[src/rtl/my_slave_rdy_responder_if.sv]
// Request/acknowledge pair of the slave 4-phase handshake.
// The master raises async_en; the slave answers with async_rdy.
interface my_slave_rdy_responder_if;
   logic async_en;
   logic async_rdy;

   modport master (
      output async_en,
      input  async_rdy
   );

   modport slave (
      input  async_en,
      output async_rdy
   );
endinterface

[src/rtl/my_slave_rdy_responder.sv]
// Slave-side responder: synchronizes async_en, inserts wait states with back-pressure,
// acknowledges with async_rdy, counts completed handshakes and flags stuck requests.
module my_slave_rdy_responder #(
   parameter int unsigned SYNC_STAGES    = 2,
   parameter int unsigned WAIT_CYCLES    = 4,
   parameter int unsigned TIMEOUT_CYCLES = 64,
   parameter int unsigned CNT_W          = 16
) (
   input  logic                            i_clk,
   input  logic                            i_rst,
   my_slave_rdy_responder_if.slave         if_slave,
   input  logic                            i_hold_off,
   input  logic                            i_clr_err,
   output logic                            o_busy,
   output logic [CNT_W-1:0]                o_txn_count,
   output logic                            o_timeout_err
);

   // Counter widths are kept at least one bit so zero-wait / single-cycle timeouts elaborate.
   localparam int unsigned WCW = (WAIT_CYCLES > 0) ? $clog2(WAIT_CYCLES + 1) : 1;
   localparam int unsigned TCW = (TIMEOUT_CYCLES > 1) ? $clog2(TIMEOUT_CYCLES) : 1;

   typedef enum logic [1:0] {
      StIdle,
      StWait,
      StAck,
      StErr
   } state_e;

   logic [SYNC_STAGES-1:0] r_sync;
   logic                   w_en_s;

   state_e                 r_state;
   state_e                 w_state_nxt;
   logic [WCW-1:0]         r_wcnt;
   logic [WCW-1:0]         w_wcnt_nxt;
   logic [TCW-1:0]         r_tcnt;
   logic [TCW-1:0]         w_tcnt_nxt;
   logic [CNT_W-1:0]       r_txn_count;
   logic [CNT_W-1:0]       w_txn_nxt;
   logic                   r_timeout_err;
   logic                   w_err_nxt;
   logic                   w_set_err;

   always_ff @(posedge i_clk or posedge i_rst) begin
      if (i_rst) begin
         r_sync <= '0;
      end else begin
         r_sync <= {r_sync[SYNC_STAGES-2:0], if_slave.async_en};
      end
   end

   assign w_en_s = r_sync[SYNC_STAGES-1];

   always_comb begin
      w_state_nxt = r_state;
      w_wcnt_nxt  = r_wcnt;
      w_tcnt_nxt  = r_tcnt;
      w_txn_nxt   = r_txn_count;
      w_set_err   = 1'b0;
      case (r_state)
         StIdle: begin
            if (w_en_s) begin
               w_state_nxt = StWait;
               w_wcnt_nxt  = WCW'(WAIT_CYCLES);
            end
         end
         StWait: begin
            if (!w_en_s) begin
               w_state_nxt = StIdle;
            end else if (i_hold_off) begin
               w_wcnt_nxt = r_wcnt;
            end else if (r_wcnt == '0) begin
               w_state_nxt = StAck;
               w_tcnt_nxt  = '0;
            end else begin
               w_wcnt_nxt = r_wcnt - WCW'(1);
            end
         end
         StAck: begin
            if (!w_en_s) begin
               w_state_nxt = StIdle;
               w_txn_nxt   = r_txn_count + CNT_W'(1);
            end else if (r_tcnt == TCW'(TIMEOUT_CYCLES - 1)) begin
               w_state_nxt = StErr;
               w_set_err   = 1'b1;
            end else begin
               w_tcnt_nxt = r_tcnt + TCW'(1);
            end
         end
         StErr: begin
            if (!w_en_s) begin
               w_state_nxt = StIdle;
            end
         end
         default: w_state_nxt = StIdle;
      endcase
      // A timeout in the same cycle as a clear must remain visible.
      w_err_nxt = w_set_err ? 1'b1 : (i_clr_err ? 1'b0 : r_timeout_err);
   end

   always_ff @(posedge i_clk or posedge i_rst) begin
      if (i_rst) begin
         r_state       <= StIdle;
         r_wcnt        <= '0;
         r_tcnt        <= '0;
         r_txn_count   <= '0;
         r_timeout_err <= 1'b0;
      end else begin
         r_state       <= w_state_nxt;
         r_wcnt        <= w_wcnt_nxt;
         r_tcnt        <= w_tcnt_nxt;
         r_txn_count   <= w_txn_nxt;
         r_timeout_err <= w_err_nxt;
      end
   end

   assign if_slave.async_rdy = (r_state == StAck);
   assign o_busy             = (r_state != StIdle);
   assign o_txn_count        = r_txn_count;
   assign o_timeout_err      = r_timeout_err;

endmodule

[src/flat_wrapper.sv]
// flat-port wrapper written by rule: the top's interface ports become plain ports
module my_slave_rdy_responder_flat 
#(
   parameter int unsigned SYNC_STAGES    = 2,
   parameter int unsigned WAIT_CYCLES    = 4,
   parameter int unsigned TIMEOUT_CYCLES = 64,
   parameter int unsigned CNT_W          = 16
)
  (i_clk, i_rst, i_hold_off, i_clr_err, o_busy, o_txn_count, o_timeout_err, if_slave_async_en, if_slave_async_rdy);
  my_slave_rdy_responder_if if_slave_i ();
  input  logic i_clk;
  input  logic i_rst;
  input  logic i_hold_off;
  input  logic i_clr_err;
  output logic o_busy;
  output logic [CNT_W-1:0] o_txn_count;
  output logic o_timeout_err;
  input wire logic [$bits(if_slave_i.async_en)-1:0] if_slave_async_en;
  output wire logic [$bits(if_slave_i.async_rdy)-1:0] if_slave_async_rdy;
  assign if_slave_i.async_en = if_slave_async_en;
  assign if_slave_async_rdy = if_slave_i.async_rdy;
  my_slave_rdy_responder #(.SYNC_STAGES(SYNC_STAGES), .WAIT_CYCLES(WAIT_CYCLES), .TIMEOUT_CYCLES(TIMEOUT_CYCLES), .CNT_W(CNT_W)) u_core (.i_clk(i_clk), .i_rst(i_rst), .if_slave(if_slave_i), .i_hold_off(i_hold_off), .i_clr_err(i_clr_err), .o_busy(o_busy), .o_txn_count(o_txn_count), .o_timeout_err(o_timeout_err));
endmodule
[config.mk]
export PLATFORM = ihp-sg13g2
export DESIGN_NAME = my_slave_rdy_responder_flat
export DESIGN_NICKNAME = d
export VERILOG_FILES = /design/src/rtl/my_slave_rdy_responder_if.sv /design/src/rtl/my_slave_rdy_responder.sv /design/src/flat_wrapper.sv
export SDC_FILE = /design/constraint.sdc
export NUM_CORES = 1
export LEC_CHECK = 0
export BUFFER_PORTS_ARGS = -buffer_cell sg13g2_buf_2
export CORE_MARGIN = 20
export CORE_UTILIZATION = 59
export CTS_CLUSTER_SIZE = 6
export DETAILED_ROUTE_END_ITERATION = 16
export PLACE_DENSITY_LB_ADDON = 0.25
export SLEW_MARGIN = 15
export SYNTH_ARGS = -nofsm -noshare
export SYNTH_HDL_FRONTEND = slang
export SYNTH_SLANG_ARGS = --single-unit
[constraint.sdc]
create_clock -name i_clk -period 2.4 [get_ports i_clk]
set_input_delay 0.36 -clock i_clk [delete_from_list [all_inputs] [get_ports i_clk]]
set_output_delay 0.36 -clock i_clk [all_outputs]
set_load 0.01 [all_outputs]
[ihp-sg13g2_excerpts/config.mk]
# Some lines of ihp-sg13g2/config.mk
# The design's config.mk overrides what is set with ?=.
export DONT_USE_CELLS += \
sg13g2_lgcp_1 \
sg13g2_sighold \
sg13g2_slgcp_1 \
sg13g2_dfrbp_2
export IO_PLACER_V ?= Metal2
export IO_PLACER_H ?= Metal3
export MIN_ROUTING_LAYER    ?= Metal2
export MAX_ROUTING_LAYER    ?= Metal5
[ihp-sg13g2_excerpts/tech.lef]
# Some lines of ihp-sg13g2/lef/sg13g2_tech.lef
LAYER Metal1
  TYPE ROUTING ;
  DIRECTION HORIZONTAL ;
  PITCH 0.42 ;
  WIDTH 0.16 ;
END Metal1
LAYER Metal2
  TYPE ROUTING ;
  DIRECTION VERTICAL ;
  PITCH 0.48 ;
  WIDTH 0.20 ;
END Metal2
LAYER Metal3
  TYPE ROUTING ;
  DIRECTION HORIZONTAL ;
  PITCH 0.42 ;
  WIDTH 0.20 ;
END Metal3
LAYER Metal4
  TYPE ROUTING ;
  DIRECTION VERTICAL ;
  PITCH 0.48 ;
  WIDTH 0.20 ;
END Metal4
LAYER Metal5
  TYPE ROUTING ;
  DIRECTION HORIZONTAL ;
  PITCH 0.42 ;
  WIDTH 0.20 ;
END Metal5
# Some lines of ihp-sg13g2/lef/sg13g2_stdcell.lef
SITE CoreSite
  CLASS CORE ;
  SIZE 0.48 BY 3.78 ;
END CoreSite
[ihp-sg13g2_excerpts/setRC.tcl]
# Some lines of ihp-sg13g2/setRC.tcl
# kohm/um and pF/um, for estimates until the routed wires are extracted.
set_layer_rc -layer Metal2 -resistance 2.53519E-03 -capacitance 1.69121E-04
set_layer_rc -layer Metal3 -resistance 1.54329E-03 -capacitance 1.82832E-04
set_layer_rc -layer Metal4 -resistance 6.31424E-04 -capacitance 1.66454E-04
set_layer_rc -layer Metal5 -resistance 6.84051E-04 -capacitance 8.57431E-05
set_wire_rc -signal -resistance 2.07259E-03 -capacitance 1.73072E-04
set_wire_rc -clock -resistance 2.48603E-03 -capacitance 1.44812E-04
[ihp-sg13g2_excerpts/cells.lib]
/* An excerpt, not the whole library; the values are those that the flow read. It holds, for a
   selection of cell families, the type with the most total area after synthesis of the first run.
   Some cells of the worst setup path after synthesis of the first run are included. Delay tables
   are given for some arcs of that path, cut to the rows and columns near its slews and loads.
   Further tables are examples, with their first few index points only. Other cells, attributes and
   tables are omitted. */
/* ihp-sg13g2/lib/sg13g2_stdcell_typ_1p20V_25C.lib */
library (sg13g2_stdcell_typ_1p20V_25C) {
  delay_model : table_lookup;
  capacitive_load_unit (1,pf);
  leakage_power_unit : "1pW";
  time_unit : "1ns";
  voltage_unit : "1V";
  input_threshold_pct_fall : 50;
  input_threshold_pct_rise : 50;
  nom_temperature : 25;
  nom_voltage : 1.2;
  output_threshold_pct_fall : 50;
  output_threshold_pct_rise : 50;
  slew_lower_threshold_pct_fall : 20;
  slew_lower_threshold_pct_rise : 20;
  slew_upper_threshold_pct_fall : 80;
  slew_upper_threshold_pct_rise : 80;
  operating_conditions (sg13g2_stdcell_typ_1p20V_25C) {
    process : 1;
    temperature : 25;
    voltage : 1.2;
  }
  power_lut_template (POWER_7x7ds1) {
    variable_1 : input_transition_time;
    variable_2 : total_output_net_capacitance;
  }
  lu_table_template (TIMING_DELAY_7x7ds1) {
    variable_1 : input_net_transition;
    variable_2 : total_output_net_capacitance;
  }
  power_lut_template (passive_POWER_7x1ds1) {
    variable_1 : input_transition_time;
  }
  cell (sg13g2_a21o_1) {
    area : 12.7008;
    cell_leakage_power : 158.296;
    pin (X) {
      direction : "output";
      function : "((A1*A2)+B1)";
    }
    pin (A1) {
      direction : "input";
      capacitance : 0.00271758;
    }
    pin (A2) {
      direction : "input";
      capacitance : 0.00280734;
    }
    pin (B1) {
      direction : "input";
      capacitance : 0.00263163;
    }
  }
  cell (sg13g2_dfrbpq_1) {
    area : 48.9888;
    cell_leakage_power : 510.516;
    pin (Q) {
      direction : "output";
      function : "IQ";
    }
    pin (CLK) {
      direction : "input";
      capacitance : 0.00276968;
      internal_power () {
        rise_power (passive_POWER_7x1ds1) {
          index_1 ("0.0186, 0.0966");
          values ( \
            "0.0110468, 0.0106605" \
          );
        }
      }
    }
    pin (D) {
      direction : "input";
      capacitance : 0.00141962;
    }
    pin (RESET_B) {
      direction : "input";
      capacitance : 0.00508666;
    }
    ff (IQ,IQN) {
      clear : "RESET_B'";
      clocked_on : "CLK";
      next_state : "D";
    }
  }
  cell (sg13g2_mux2_1) {
    area : 18.144;
    pin (X) {
      direction : "output";
      function : "(!S*A0)+(S*A1)";
      timing () {
        related_pin : "A1";
        timing_sense : positive_unate;
        timing_type : combinational;
        cell_fall (TIMING_DELAY_7x7ds1) {
          index_1 ("0.0966, 0.174");
          index_2 ("0.001, 0.0234");
          values ( \
            "0.128675, 0.204437", \
            "0.152699, 0.230586" \
          );
        }
      }
    }
    pin (A0) {
      direction : "input";
      capacitance : 0.00278055;
    }
    pin (A1) {
      direction : "input";
      capacitance : 0.00288461;
    }
    pin (S) {
      direction : "input";
      capacitance : 0.00505031;
    }
  }
  cell (sg13g2_nand2_1) {
    area : 7.2576;
    cell_leakage_power : 81.2456;
    pin (Y) {
      direction : "output";
      function : "!(A*B)";
    }
    pin (A) {
      direction : "input";
      capacitance : 0.00288593;
    }
    pin (B) {
      direction : "input";
      capacitance : 0.00297812;
    }
  }
  cell (sg13g2_nor4_1) {
    area : 10.8864;
    pin (Y) {
      direction : "output";
      function : "!(A+B+C+D)";
      timing () {
        related_pin : "D";
        timing_sense : negative_unate;
        timing_type : combinational;
        cell_rise (TIMING_DELAY_7x7ds1) {
          index_1 ("0.0186, 0.0966, 0.174");
          index_2 ("0.001, 0.0234");
          values ( \
            "0.0712824, 0.340684", \
            "0.0957404, 0.36616", \
            "0.114737, 0.393262" \
          );
        }
      }
    }
    pin (A) {
      direction : "input";
      capacitance : 0.00298675;
    }
    pin (B) {
      direction : "input";
      capacitance : 0.003003;
    }
    pin (C) {
      direction : "input";
      capacitance : 0.00297233;
    }
    pin (D) {
      direction : "input";
      capacitance : 0.00283259;
    }
  }
  cell (sg13g2_o21ai_1) {
    area : 9.072;
    cell_leakage_power : 126.64;
    pin (Y) {
      direction : "output";
      function : "!((A1+A2)*B1)";
      timing () {
        related_pin : "A1";
        timing_sense : negative_unate;
        timing_type : combinational;
        cell_fall (TIMING_DELAY_7x7ds1) {
          index_1 ("0.0966, 0.174, 0.3294");
          index_2 ("0.001, 0.0234");
          values ( \
            "0.0732122, 0.176555", \
            "0.089886, 0.206298", \
            "0.11147, 0.254549" \
          );
        }
      }
    }
    pin (A1) {
      direction : "input";
      capacitance : 0.00337155;
    }
    pin (A2) {
      direction : "input";
      capacitance : 0.0033406;
    }
    pin (B1) {
      direction : "input";
      capacitance : 0.00320963;
    }
  }
  cell (sg13g2_or2_1) {
    area : 9.072;
    pin (X) {
      direction : "output";
      function : "(A+B)";
      timing () {
        related_pin : "B";
        timing_sense : positive_unate;
        timing_type : combinational;
        cell_fall (TIMING_DELAY_7x7ds1) {
          index_1 ("0.0186, 0.0966, 0.174");
          index_2 ("0.001, 0.0234");
          values ( \
            "0.0860163, 0.150795", \
            "0.117977, 0.183621", \
            "0.140645, 0.207804" \
          );
        }
      }
    }
    pin (A) {
      direction : "input";
      capacitance : 0.00246875;
    }
    pin (B) {
      direction : "input";
      capacitance : 0.00229712;
    }
  }
  cell (sg13g2_xnor2_1) {
    area : 14.5152;
    cell_leakage_power : 194.767;
    pin (Y) {
      direction : "output";
      function : "!(A^B)";
      internal_power () {
        related_pin : "B";
        rise_power (POWER_7x7ds1) {
          index_1 ("0.0186, 0.0966, 0.174");
          index_2 ("0.001, 0.0234");
          values ( \
            "0.00795466, 0.0079216", \
            "0.00761747, 0.00777512", \
            "0.00762305, 0.00778906" \
          );
        }
      }
    }
    pin (A) {
      direction : "input";
      capacitance : 0.00562179;
    }
    pin (B) {
      direction : "input";
      capacitance : 0.00508831;
    }
  }
}
## Yosys cells after proc, flatten, opt, wreduce, memory -nomap -nowiden

Index checks and enable logic that the tools add are counted.

| cells by class | value |
|---|---|
| add/subtract/negate cells | 3 |
| equality and inequality tests | 15 |
| multiplexer cells | 24 |
| bitwise operators | 1 |
| reductions and logical operators | 10 |

Operators with widths:

| cell | number |
|---|---|
| 6-bit two-way mux | 5 |
| 16-bit by 1-bit adder with 16-bit output, second input constant | 1 |
| 2-bit two-way mux | 7 |
| 3-bit two-way mux | 4 |
| 6-bit one-hot mux with 2 select lines | 1 |
| 5-bit AND reduction | 2 |
| 3-bit inequality test, second input constant | 3 |
| 2-bit by 1-bit inequality test with 1-bit output, second input constant | 4 |
| 2-bit inequality test, second input constant | 4 |
| 2-bit one-hot mux with 4 select lines | 1 |
| 2-bit nonzero test | 4 |
| 6-bit by 1-bit adder with 6-bit output, second input constant | 1 |
| 6-bit equality test, second input constant | 1 |
| 3-bit one-hot mux with 2 select lines | 1 |
| 6-bit AND reduction | 1 |
| 1-bit two-way mux | 5 |
| 2-bit equality test, second input constant | 2 |
| 3-bit zero test | 1 |
| 3-bit by 1-bit subtractor with 3-bit output, second input constant | 1 |
| 2-bit by 1-bit equality test with 1-bit output, second input constant | 1 |
| 2-bit zero test | 1 |
| 2-bit AND reduction | 1 |
| 1-bit NOT | 1 |

| word-level totals | value |
|---|---|
| register bits after elaboration | 30 |
| bits of input ports | 5 |
| output and inout port bits | 19 |

## Depth between registers and ports, before layout

Gate-level depths: netlist of the first run.

| logic depth | value |
|---|---|
| depth in word-level cells | 5 |
| mapped depth | 5 |
| mapped depth without buffers | 5 |

## Worst setup path before layout of the first run

OpenSTA, ideal clock, no wires.

| path | value |
|---|---|
| path type | input -> register |
| start | input port i_hold_off |
| end | register u_core.r_tcnt[0] |
| library setup time | 123 ps |
| data arrival time | 1,019 ps |
| data required time | 2,277 ps |
| path slack | 1,258 ps |
| cell stages on the path | 4 |
| buffers on the path | 0 |
| cell sequence | or2_1 > nor4_1 > o21ai_1 > mux2_1 |

| between the ends | value |
|---|---|
| longest elaborated chain between the ends | 2 |

Ends and longest elaborated chain:

| element | RTL line | RTL |
|---|---|---|
| start: declaration | flat_wrapper.sv:13 | `input logic i_hold_off;` |
| 2-bit inequality test (no source line) | -- |  |
| 6-bit AND reduction (no source line) | -- |  |
| end signal: assignment | my_slave_rdy_responder.sv:112 | `r_tcnt <= w_tcnt_nxt;` |
| end: declaration | my_slave_rdy_responder.sv:37 | `logic [TCW-1:0] r_tcnt;` |

Every way passes these cells.
A chain may end at the register's enable or synchronous reset.

## Final worst setup path of the first run

| path | value |
|---|---|
| start | register u_core.r_state[0] |
| end | output port if_slave_async_rdy |

| between the ends | value |
|---|---|
| longest elaborated chain between the ends | 1 |

Ends and longest elaborated chain:

| element | RTL line | RTL |
|---|---|---|
| start: declaration | my_slave_rdy_responder.sv:33 | `state_e r_state;` |
| start signal: assignment | my_slave_rdy_responder.sv:104 | `r_state <= StIdle;` |
| start signal: assignment | my_slave_rdy_responder.sv:110 | `r_state <= w_state_nxt;` |
| 2-bit equality test | my_slave_rdy_responder.sv:118 | `assign if_slave.async_rdy = (r_state == StAck);` |
| end: declaration | flat_wrapper.sv:19 | `output wire logic [$bits(if_slave_i.async_rdy)-1:0] if_slave_async_rdy;` |

Every way passes these cells.

## The excerpt's cells in the synthesized netlist of the first run

Instances and area:

| cell | number | total area (sq um) |
|---|---|---|
| dfrbpq_1 | 30 | 1,469.7 |
| xnor2_1 | 14 | 203.2 |
| nand2_1 | 9 | 65.3 |
| o21ai_1 | 6 | 54.4 |
| a21o_1 | 4 | 50.8 |
| mux2_1 | 2 | 36.3 |
| or2_1 | 3 | 27.2 |
| nor4_1 | 1 | 10.9 |
| other types (19) | 53 | 560.5 |
| all cells | 122 | 2,478.4 |

## Slew, load and delay along the worst setup path after synthesis of the first run

OpenSTA, ideal clock, no wires.

| start of the path | value |
|---|---|
| path type | input -> register |
| arrival at the input port | 0.3600 ns |

Arc by arc:

| cell | timing arc | edge in and out | input transition (ns) | load (pF) | cell delay (ns) |
|---|---|---|---|---|---|
| or2_1 | B->X | fall->fall | 0.0000 | 0.0119 | 0.1098 |
| nor4_1 | D->Y | fall->rise | 0.0536 | 0.0131 | 0.2280 |
| o21ai_1 | A1->Y | rise->fall | 0.2775 | 0.0139 | 0.1815 |
| mux2_1 | A1->X | fall->fall | 0.1284 | 0.0014 | 0.1400 |

| end of the path | value |
|---|---|
| data arrival time | 1.0194 ns |
| data required time | 2.2772 ns |
| path slack | 1.2578 ns |

==> run summary, run 1 <==
The signal on the critical path passes through nand2b_2 -> inv_1 -> buf_2. The number of gates resized after CTS was 0. The tightest hold margin is ~200 ps.

The count of non-filler cells in the finished layout is 161. Among all flip-flop cells after synthesis, the most frequent one is dfrbpq_1. The DRC violations left came out at 0. The max capacitance violation total came out at 0. The die footprint is 10990 sq um. The critical path data arrival time is 900 ps. Wires add up to 3.879 mm. The first-pass GRT wire length came out at 6.364 mm. The number of antenna diodes in the final layout is 0. The number of unique standard cell types used by synthesis came out at 27. The final count of pins violating max slew is 0. The total global routing track utilization is 5.376%.

The critical path required time is 2040 ps. The number of sinks driven by the clock tree came out at 30. The critical path startpoint category is a flip-flop. The worst setup path is of the flip-flop to output port kind. The max-fanout violation count came out at 0. The first detailed-routing pass took 4 iterations. For this run, the number of Yosys warnings is 1. The I/O pin count came out at 24. The placeable core area is between 3000 and 4000 sq um. The synthesis-to-finish area growth came out at 12.08%. The total buffers and inverters traversed by the critical path came out at 2. In this run, the number of DRC markers left after iteration 0 of detailed routing was 57. The post-synthesis sequential element count is 30.

The setup violation total in the final timing report is 0. The count of antenna-violating nets left after detailed routing is 0. The initial core utilization came out at a little under two thirds. In this run the static leakage power is 85.29 nW. In the final timing run, aggregate negative setup slack is 0 ps. Broken down by cell family, the worst path's largest delay share belongs to buffers and inverters. The number of antenna violations at the first check in global routing came out at 0. The overflow left after global routing is 0. The length of routed wiring on Metal2 is 2.209 mm.

At the end of the flow the core is filled with cells to 71.41%. The number of standard cells after synthesis came out at 122. The Metal3 wire length came out at 1.637 mm. During tapcell insertion the tool placed 0 well taps.

The clock-pin slew of the registers on the worst-case setup and hold paths is 50 ps. The largest vdd supply drop is 0.006225 V. The pin slew with the least headroom to its limit is between 300 and 400 ps.

TritonCTS built the clock tree. Hold repair after CTS inserted 0 buffers. Setup repair after global routing left no endpoint under its margin. Wire segments on Metal4 add up to 30 um in the final route.

The clock root buffer master is buf_2. The mean area per synthesized cell is 20.32 sq um. The maximum fanout along the worst path came out at 8. The highest layer touched by signal routing is Metal5. The clock period could shrink to 1255 ps. The longest individual stage delay on the worst path is about 200 ps. The largest net degree at the start of global routing is 9. In this run, CTS created clock tree buffers numbering 9.

The wire-length estimate of the detail-placed layout is 2.965 mm. The floorplan has 16 rows. The post-synthesis instance area came out at 2478 sq um. The clock tree synthesis step divided the H-tree into 3 levels. The detailed router placed 1001 vias in this run.

The number of hold violations in the final report came out at 0. The number of port buffers came out at 23. For this design, the slowest cell found on the critical path is dfrbpq_1. At the end of routability-driven placement, the weighted congestion stood at about 0.5. dfrbpq_1 takes more of the synthesized area than any other cell.

Across the routed clock network, the largest skew measured is between 7 and 8 ps. The fraction of post-synthesis cell area in the top cell type by area came out at 59.30%. The path class of the tightest hold or removal check is flip-flop to flip-flop. The run finished with clean final reports. The number of placed cells counting well taps came out at 150. The max-slew headroom at the worst pin is 84.98%. Static timing analysis puts the maximum clock frequency at 796.5 MHz. The worst setup path is captured at an output port. Of the available clock period, the critical path in the final layout requires 52.31%. In this run the horizontal extent of the chip is 104.8 um. In the post-synthesis netlist, the biggest area contributors are dfrbpq_1 59%, xnor2_1 8.2%, nand2_1 2.6%. The die is 104.8 um tall. The fraction of final layout cells sized beyond drive strength 1 is 22.36%.

The number of nets at the end of the flow came out at 166. The via count of the first global-routing pass came to 1014. The power per cell area came out at 390.8 nW/um^2. The buffer depth of the longest clock path is 2. Sequential cells were found to cover 59.30% of the synthesized design area. Dividing the detail-routed wire length by the instance count gives 24.09 um. The net count after synthesis came out at between 100 and 150.

Clock latency on the worst-skew pair, taken at its later pin, is 220 ps. In the routed layout, each cell is associated on average with a via count of 6.217. The number of buffers inserted by post-CTS setup repair is 0.
[layout by cell type (no fill, tap or decap), drive strengths merged]
master and n:
dfrbpq 30, and2 3, nand3 7, xnor2 14, nor2 4, a21oi 4
o21ai 6, nand3b 2, a22oi 3, nor2b 1, and4 3, nand2b 5
or3 1, mux2 2, xor2 2, or2 3, nand2 9, inv 10
and3 1, nor4 2, buf 38, nand4 4, a21o 4, nor3 3
[state kept, by name (all words and copies together), names as in the netlist]
register / cells
u_core.r_state: 2
u_core.o_txn_count: 16
u_core.r_tcnt: 6
u_core.o_timeout_err: 1
u_core.r_wcnt: 3
u_core.r_sync: 2
[cells in the mapped netlist, types with 3 or more instances]
cell type	count
nor2_1	4
or2_1	3
nor3_1	3
nand2_1	9
nand4_1	4
nand2b_1	3
dfrbpq_1	30
and2_1	3
o21ai_1	6
a22oi_1	3
inv_1	8
xnor2_1	14
nand3_1	7
a21oi_1	4
a21o_1	4
[where the power goes]
part	switching [mW]	total [mW]	internal [mW]
clock network	0.106	0.182	0.0757
registers	0.0432	0.799	0.756
logic	0.0523	0.105	0.0522
[routing by layer]
metal / GRT usage, % / vias up
Metal5: 0 / -
Metal4: 0 / 2
Metal3: 7.836 / 10
Metal2: 14.60 / 470
Metal1: - / 519
[path summary, 6_finish.rpt]
path / start / to / slack (ps) / depth (start not counted)
setup / recovery: u_core.r_state[0] / if_slave_async_rdy / 1140 / 3
hold / removal: u_core.r_sync[0] / u_core.r_sync[1] / 200 / 0
setup reg to reg: u_core.r_wcnt[1] / u_core.r_tcnt[3] / 1150 / 4
hold reg to reg: u_core.r_sync[0] / u_core.r_sync[1] / 200 / 0
max in group asynchronous: i_rst / u_core.o_txn_count[13] / 1450 / 4
min in group asynchronous: i_rst / u_core.o_txn_count[9] / 450 / 2
[cells by family after synthesis]
family,after synthesis,synth area share (%)
buffers and inverters,9,3.587
multiplexers,2,1.464
AO/OA/AOI/OAI,17,7.024
flip-flops,30,59.30
XOR/XNOR,16,9.371
AND/OR/NAND/NOR,48,19.25
[layout make-up]
cell class                 instances  area [sq um]
inverter                           8         43.55
multi-input combinational         83         919.9
fill                             168          1112
clock buffer                       9         81.65
timing repair buffer              29         252.2
sequential                        30          1470
clock inverter                     2         10.89
[stage by stage]
| step | total power [mW] | area, sq um | setup WS [ps] |
|---|---|---|---|
| CTS | 1.090 | 2778 | 1139 |
| floorplan | 0.8709 | 2478 | 1258 |
| finish | 1.086 | 2778 | 1145 |
| global placement | 0.9026 | 2685 | 1061 |
| global route | 1.125 | 2778 | 1051 |
| detailed placement | 0.9117 | 2685 | 949.4 |
(Power assumes the default switching activity.)
==> inputs of run 2 (changes only) <==
--- a/config.mk
+++ b/config.mk
@@ -7,7 +7,7 @@
 export LEC_CHECK = 0
 export BUFFER_PORTS_ARGS = -buffer_cell sg13g2_buf_2
 export CORE_MARGIN = 20
-export CORE_UTILIZATION = 59
+export CORE_UTILIZATION = 50
 export CTS_CLUSTER_SIZE = 6
 export DETAILED_ROUTE_END_ITERATION = 16
 export PLACE_DENSITY_LB_ADDON = 0.25
==> constraint.sdc (replaced) <==
create_clock -name i_clk -period 1.07 [get_ports i_clk]
set_input_delay 0.1605 -clock i_clk [delete_from_list [all_inputs] [get_ports i_clk]]
set_output_delay 0.1605 -clock i_clk [all_outputs]
set_load 0.01 [all_outputs]
==> run 2 against run 1 <==
Compared with the run above:
- routed wire length grew 6.1%
- clock power grew to 3.5 times the previous value
- sequential power grew 120%
- largest cell class unchanged
==> run summary, run 2 (synthesized netlist as in run 1, its figures left out) <==
The critical path required time came out at 1170 ps. No sink is reached through more buffers than the 2 on the longest clock path. The analysis attributes to net switching a power of 494.3 uW. The largest vdd supply drop came out at 0.006808 V. The flip-flop count of the largest register after layout is 16. The library cell used most frequently in the layout, excluding fill and tap cells, is buf_2.

The final total power is 2.706 mW. The synthesis-to-finish area growth is 21.45%. The via count of the first global-routing pass is around 1100.

The power per cell area is around 900 nW/um^2. In the layout the commonest cells are 26 x buf_2, 24 x dfrbpq_1, 23 x buf_1. The number of hold violations in the final report is 0. The number of sinks driven by the clock tree came out at 30. The width of the chip is 110.4 um. The Metal3 wire length is 1.741 mm. The maximum fanout along the worst path is 4. The setup violation total in the final timing report is 0.

The number of inserted diodes is 0. The min-delay analysis places its worst path in the category input port to flip-flop. TritonCTS built the clock tree. The floorplan die height is between 100 and 150 um.

In this run, the combinational gates consume 10.9% of the power. The worst path uses 95.14% of the clock period. The CTS buffer count came out at 9. The vias per cell came out at 5.753. The share of total power dissipated in the clock network is 23.7%. The number of port buffers is 23. The total global routing track utilization came out at 4.906%. The signal on the critical path passes through and3_1 -> and4_1 -> nand4_1 -> xnor2_1. The worst hold path stage count is 1. Net switching is 18.27% of the power. The largest single stage delay on the critical path is 220 ps.

The largest net degree at the start of global routing is 9. The length of routed wiring on Metal2 came out at 2.234 mm. The pin slew with the least headroom to its limit came out at about 210 ps. The total overflow left after global routing is 0.

The max-fanout violation count is 0. The worst clock skew came out at 7.428 ps. The deepest level of the CTS H-tree is 3. The iteration count of the initial detailed-routing pass came out at 4. The final weighted congestion in routability-driven placement came out at 0.5111. The critical path is of the flip-flop to flip-flop type. The cell area after layout came out at 3010 sq um. The routed length per instance came out at 22.62 um.

The count of antenna-violating nets left after detailed routing is 0. The worst setup slack after placement came out at -3.365 ps. Cell internal power was estimated by the tool at between 2 and 2.5 mW. The first global-routing pass estimated 6.501 mm of wire.

The HPWL after detailed placement is 3.072 mm. The fraction of final layout cells sized beyond drive strength 1 came out at 26.37%. After floorplanning, the core was sized to cover 4503 sq um.

The post-route minimum period came out at ~1000 ps. The worst setup margin is 51.95 ps. STA classifies the critical path endpoint as a flip-flop.

The I/O pin count came out at 24. The cell area after placement is 2791 sq um. The number of cells on the worst reg-to-reg path is 4. The net count of the finished layout is 182. Detailed routing inserted a total of 1047 vias.

After detailed routing, the number of remaining DRC violations is 0. The number of hold buffers added after CTS was 0. Measured against its own limit, the worst slew margin works out to about nine tenths. Wires add up to 4.117 mm. Row generation in the floorplan step produced 17 rows. The tap cell instance count is 0. The final count of pins violating max slew came to 0. The initial core utilization came out at 55.04%. The total negative slack is 0 ps. Clock-pin slew was measured on the worst setup and hold paths at 40 ps.

The worst setup path is launched from a flip-flop. The tree is rooted in a buf_4. Setup repair after global routing could not meet its margin everywhere. The flow ran to the end, and the final reports show no timing, DRC or antenna violations. The worst-skew pair later-pin latency came out at 220 ps. The initial detailed-routing violation count came out at a little under 70. For this design the static power due to leakage is 109.9 nW.

The max capacitance violation total came out at 0. The critical path data arrival time is 1120 ps. The number of antenna violations at the first check in global routing is 0. In the detailed route, the total length drawn on Metal4 is 142 um. The die footprint is approximately 12000 sq um. The part of the power in registers is 65.4%.

The top achievable clock speed came out at approximately 980 MHz. The slowest stage of the critical path belongs to the cell dfrbpq_1.
run 2: critical path, delay by kind of cell, from the launching register on:
kind,cells,cell delay (ps)
DFF,1,220
and+or+nand+nor,3,560
xor gates and xnor gates,1,110
run 2: path summary, 6_finish.rpt:
| kind | end | slack [ps] | start |
|---|---|---|---|
| min reg2reg | u_core.r_sync[1] | 190 | u_core.r_sync[0] |
| min in group asynchronous | u_core.o_txn_count[4] | 370 | i_rst |
| min | u_core.r_sync[0] | 30 | if_slave_async_en |
| max reg2reg | u_core.o_txn_count[15] | 50 | u_core.o_txn_count[7] |
| max | u_core.o_txn_count[15] | 50 | u_core.o_txn_count[7] |
| max in group asynchronous | u_core.o_txn_count[14] | 600 | i_rst |
run 2: repair_timing:
action / in CTS / in global routing
endpoints found under the setup margin: 1 / 10
setup buffers: 1 / 2
pin swaps: 1 / 1
resized for setup: 0 / 6
run 2: per-stage QoR:
step	hold slack, ps	utilization (%)	cells
2_1_floorplan	183.6	-	122
3_3_place_gp	185.8	61.97	163
3_5_place_dp	185.8	61.97	163
4_1_cts	24.02	66.08	180
5_1_grt	10.39	66.84	182
6_report	31.15	66.84	182
run 2: final cells by class:
type                       instances  area [sq um]
fill                             220          1493
sequential                        30          1481
multi-input combinational         83         925.3
timing repair buffer              45         381.0
clock buffer                      14         166.9
inverter                           8         45.36
clock inverter                     2         10.89
run 2: per-layer routing:
metal   track usage, %  vias to the layer above  part of all wire [%]
Metal1               -                      561                     -
Metal2           12.84                      462                    54
Metal3           7.414                       24                    42
Metal4         0.07855                        0                   3.4
Metal5               0                        -                     0
run 2: power by group through the flow:
stage	Combinational [mW]	Sequential, mW	Clock (mW)
after detailed placement	0.287	1.78	0
after global routing	0.334	1.78	0.697
after floorplan	0.161	1.80	0
after CTS	0.292	1.77	0.658
final	0.296	1.77	0.640
after global placement	0.278	1.78	0
==> inputs of run 3 (changes only) <==
==> constraint.sdc (replaced) <==
create_clock -name i_clk -period 1.07 [get_ports i_clk]
set_input_delay 0.0535 -clock i_clk [delete_from_list [all_inputs] [get_ports i_clk]]
set_output_delay 0.0535 -clock i_clk [all_outputs]
set_load 0.01 [all_outputs]
==> run 3 against run 2 <==
Compared with the run above:
- count of clock-buffer cells in the layout unchanged
- worst hold slack gained 53 ps
- routed wire length shrank 8.0%
- clock power fell by 0.8%
- total power down 0.68%
- critical path depth increased by 1
- global-route usage decreased by 0.24 points
- final area down 0.30%
- worst setup slack better by 36 ps
- sequential power hardly changed
- non-clock buffer count fell by 1
- clock skew decreased by 3.5 ps
==> run summary, run 3 (synthesized netlist as in run 1, its figures left out) <==
The largest vdd supply drop is around 0.012 V. The clock root buffer master is buf_4. Adding up every negative setup slack in the final design gives 0 ps. The count of non-filler cells in the finished layout is 181. For this design the static power due to leakage is between 100 and 150 nW. The critical path required time is 1160 ps. CTS saw 30 sinks.

Tracing the worst setup path back leads to its startpoint at u_core.r_state[0]. The number of port buffers is 23. The via count of the first global-routing pass was about 1100. The number of hold violations in the final report came out at 0.

The pin slew with the least headroom to its limit is 215.1 ps. The number of inserted diodes came out at 0. TritonCTS built the clock tree. In the routed design, unresolved DRC markers number 0. The critical path is of the flip-flop to flip-flop type. At the placement stage, the worst setup path has a slack of 30.93 ps.

The initial detailed-routing violation count came out at 37. The final weighted congestion in routability-driven placement is 0.5110. Dividing the detail-routed wire length by the instance count gives between 20 and 25 um. The count of antenna-violating nets left after detailed routing came out at 0. The worst setup path is captured at a flip-flop.

The H-tree was split into 3 levels. The fraction of final layout cells sized beyond drive strength 1 is 24.86%. The number of clock buffers added by TritonCTS is 9. In this run the horizontal extent of the chip is 110.4 um. In the final design database the tool counted 181 nets. The flip-flop count of the largest register after layout is 16. Tap insertion was completed with 0 tapcells.

The clock-pin slew of the registers on the worst-case setup and hold paths came out at 40 ps. The worst clock skew came out at 3.924 ps. The part of the power in registers came out at 65.6%. The HPWL after detailed placement is 2.970 mm.

The number of placed cells counting well taps is about 160. The I/O pin count came out at 24. Dividing total power by cell area gives a power density of 895.4 nW/um^2.

The overflow left after global routing is 0. Headroom to the max-slew limit came out at 91.42%. The path category of the worst min-delay check is input port to flip-flop. The initial core utilization came out at 55.04%. The maximum fanout along the worst path came out at 8.

The count of vias placed by the detailed router came out at a little over 1000. The worst setup path is launched from a flip-flop. The fraction of power consumed by the clock network is between 20% and 30%. Leaving out fill and tap cells, the most frequent cells in the layout are 27 x buf_2, 27 x dfrbpq_1, 21 x buf_1. The setup violation total in the final timing report is 0. Compared with the post-synthesis result, the final layout area differs by 21.08%. The iteration count of the initial detailed-routing pass came out at 4. The number of antenna violations at the first check in global routing was 0.

The placeable core area is 4503 sq um. The power share of the combinational group is 10.8%. The die footprint is 12190 sq um. The worst hold path begins at i_clr_err. The routed wire length came out at 3.788 mm. Of the available clock period, the critical path in the final layout requires 91.82%. The final count of pins violating max slew came out at 0. The max capacitance violation total came out at 0. Across every metal layer, demand over resource in global routing totals 4.661%. The first-pass GRT wire length came out at roughly 6.2 mm.

The number of placement rows came out at 17. The buffer depth of the longest clock path is 2. The largest net degree at the start of global routing came out at 9.

The internal power is around 2.2 mW. The max-fanout violation count came out at 0. The net switching fraction of the power came out at 17.82%.

For the worst setup path, the data arrival time is 1070 ps. The post-route minimum period came out at just under 1000 ps. In this run the critical register-to-register path is launched from u_core.r_state[0]. For this design the total switching power over the nets is 478.8 uW. The vias per cell came out at roughly 5.6. Once routing completed, OpenROAD measured the worst setup slack at 87.47 ps. The worst-skew pair later-pin latency came out at 210 ps. The floorplan die height came out at 110.4 um. The flow ran to the end, and the final reports show no timing, DRC or antenna violations. Setup repair after global routing left no endpoint under its margin. For this run, the top clock speed supported by timing is between 1000 and 1500 MHz.
run 3: changes by cell type in the layout (fill, tap and decap cells not counted):
| cell | delta |
|---|---|
| dfrbpq_1 | +3 |
| buf_2 | +1 |
| dfrbpq_2 | -3 |
| dlygate4sd3_1 | +1 |
| buf_1 | -2 |
| buf_4 | -1 |
run 3: routing by layer:
| metal | global-route usage, % | up-vias | wire (um) |
|---|---|---|---|
| Metal1 | - | 557 | - |
| Metal5 | 0 | - | 0 |
| Metal2 | 11.98 | 445 | 2073 |
| Metal3 | 7.267 | 10 | 1652 |
| Metal4 | 0 | 0 | 62 |
run 3: cell type report:
cell class	count	area (sq um)
clock buffers	14	166.9
clock inverters	2	10.89
fillers	226	1502
inverters	8	45.36
multi-input cells	83	925.3
flip-flops and latches	30	1475
repair buffers	44	377.4
run 3: power groups by stage:
stage	Clock, mW	Combinational, mW	Sequential, mW
after floorplan	0	0.161	1.80
after global placement	0	0.275	1.78
after detailed placement	0	0.286	1.78
after CTS	0.658	0.290	1.76
after global routing	0.700	0.327	1.77
final	0.635	0.289	1.76
run 3: per-stage QoR:
step / hold WS, ps / cell area (sq um) / util (%) / total power, mW
floorplan: 85.73 / 2484 / - / 1.957
global placement: 145.7 / 2783 / 61.81 / 2.054
detailed placement: 145.9 / 2783 / 61.81 / 2.067
CTS: 71.25 / 2977 / 66.12 / 2.712
global route: 103.4 / 3001 / 66.64 / 2.800
finish: 83.71 / 3001 / 66.64 / 2.687
run 3: what timing repair did:
action,CTS,global route
setup buffers,0,2
setup endpoints to repair,0,14
hold buffers,1,0
hold endpoints to repair,1,0
gates resized for setup,0,2
run 3: final timing paths:
| kind | end | slack, ps | cells past startpoint |
|---|---|---|---|
| max | u_core.o_txn_count[11] | 90 | 5 |
| min | u_core.o_timeout_err | 80 | 4 |
| max reg2reg | u_core.o_txn_count[11] | 90 | 5 |
| min reg2reg | u_core.r_sync[1] | 190 | 0 |
| max in group asynchronous | u_core.r_wcnt[1] | 680 | 3 |
| min in group asynchronous | u_core.o_txn_count[4] | 290 | 3 |
run 3: critical path: stages (launching register included):
cell and delay [ps]:
dfrbpq_1 190, nand2b_2 140, nor4_2 150, buf_2 150, nand4_1 120, xnor2_1 110
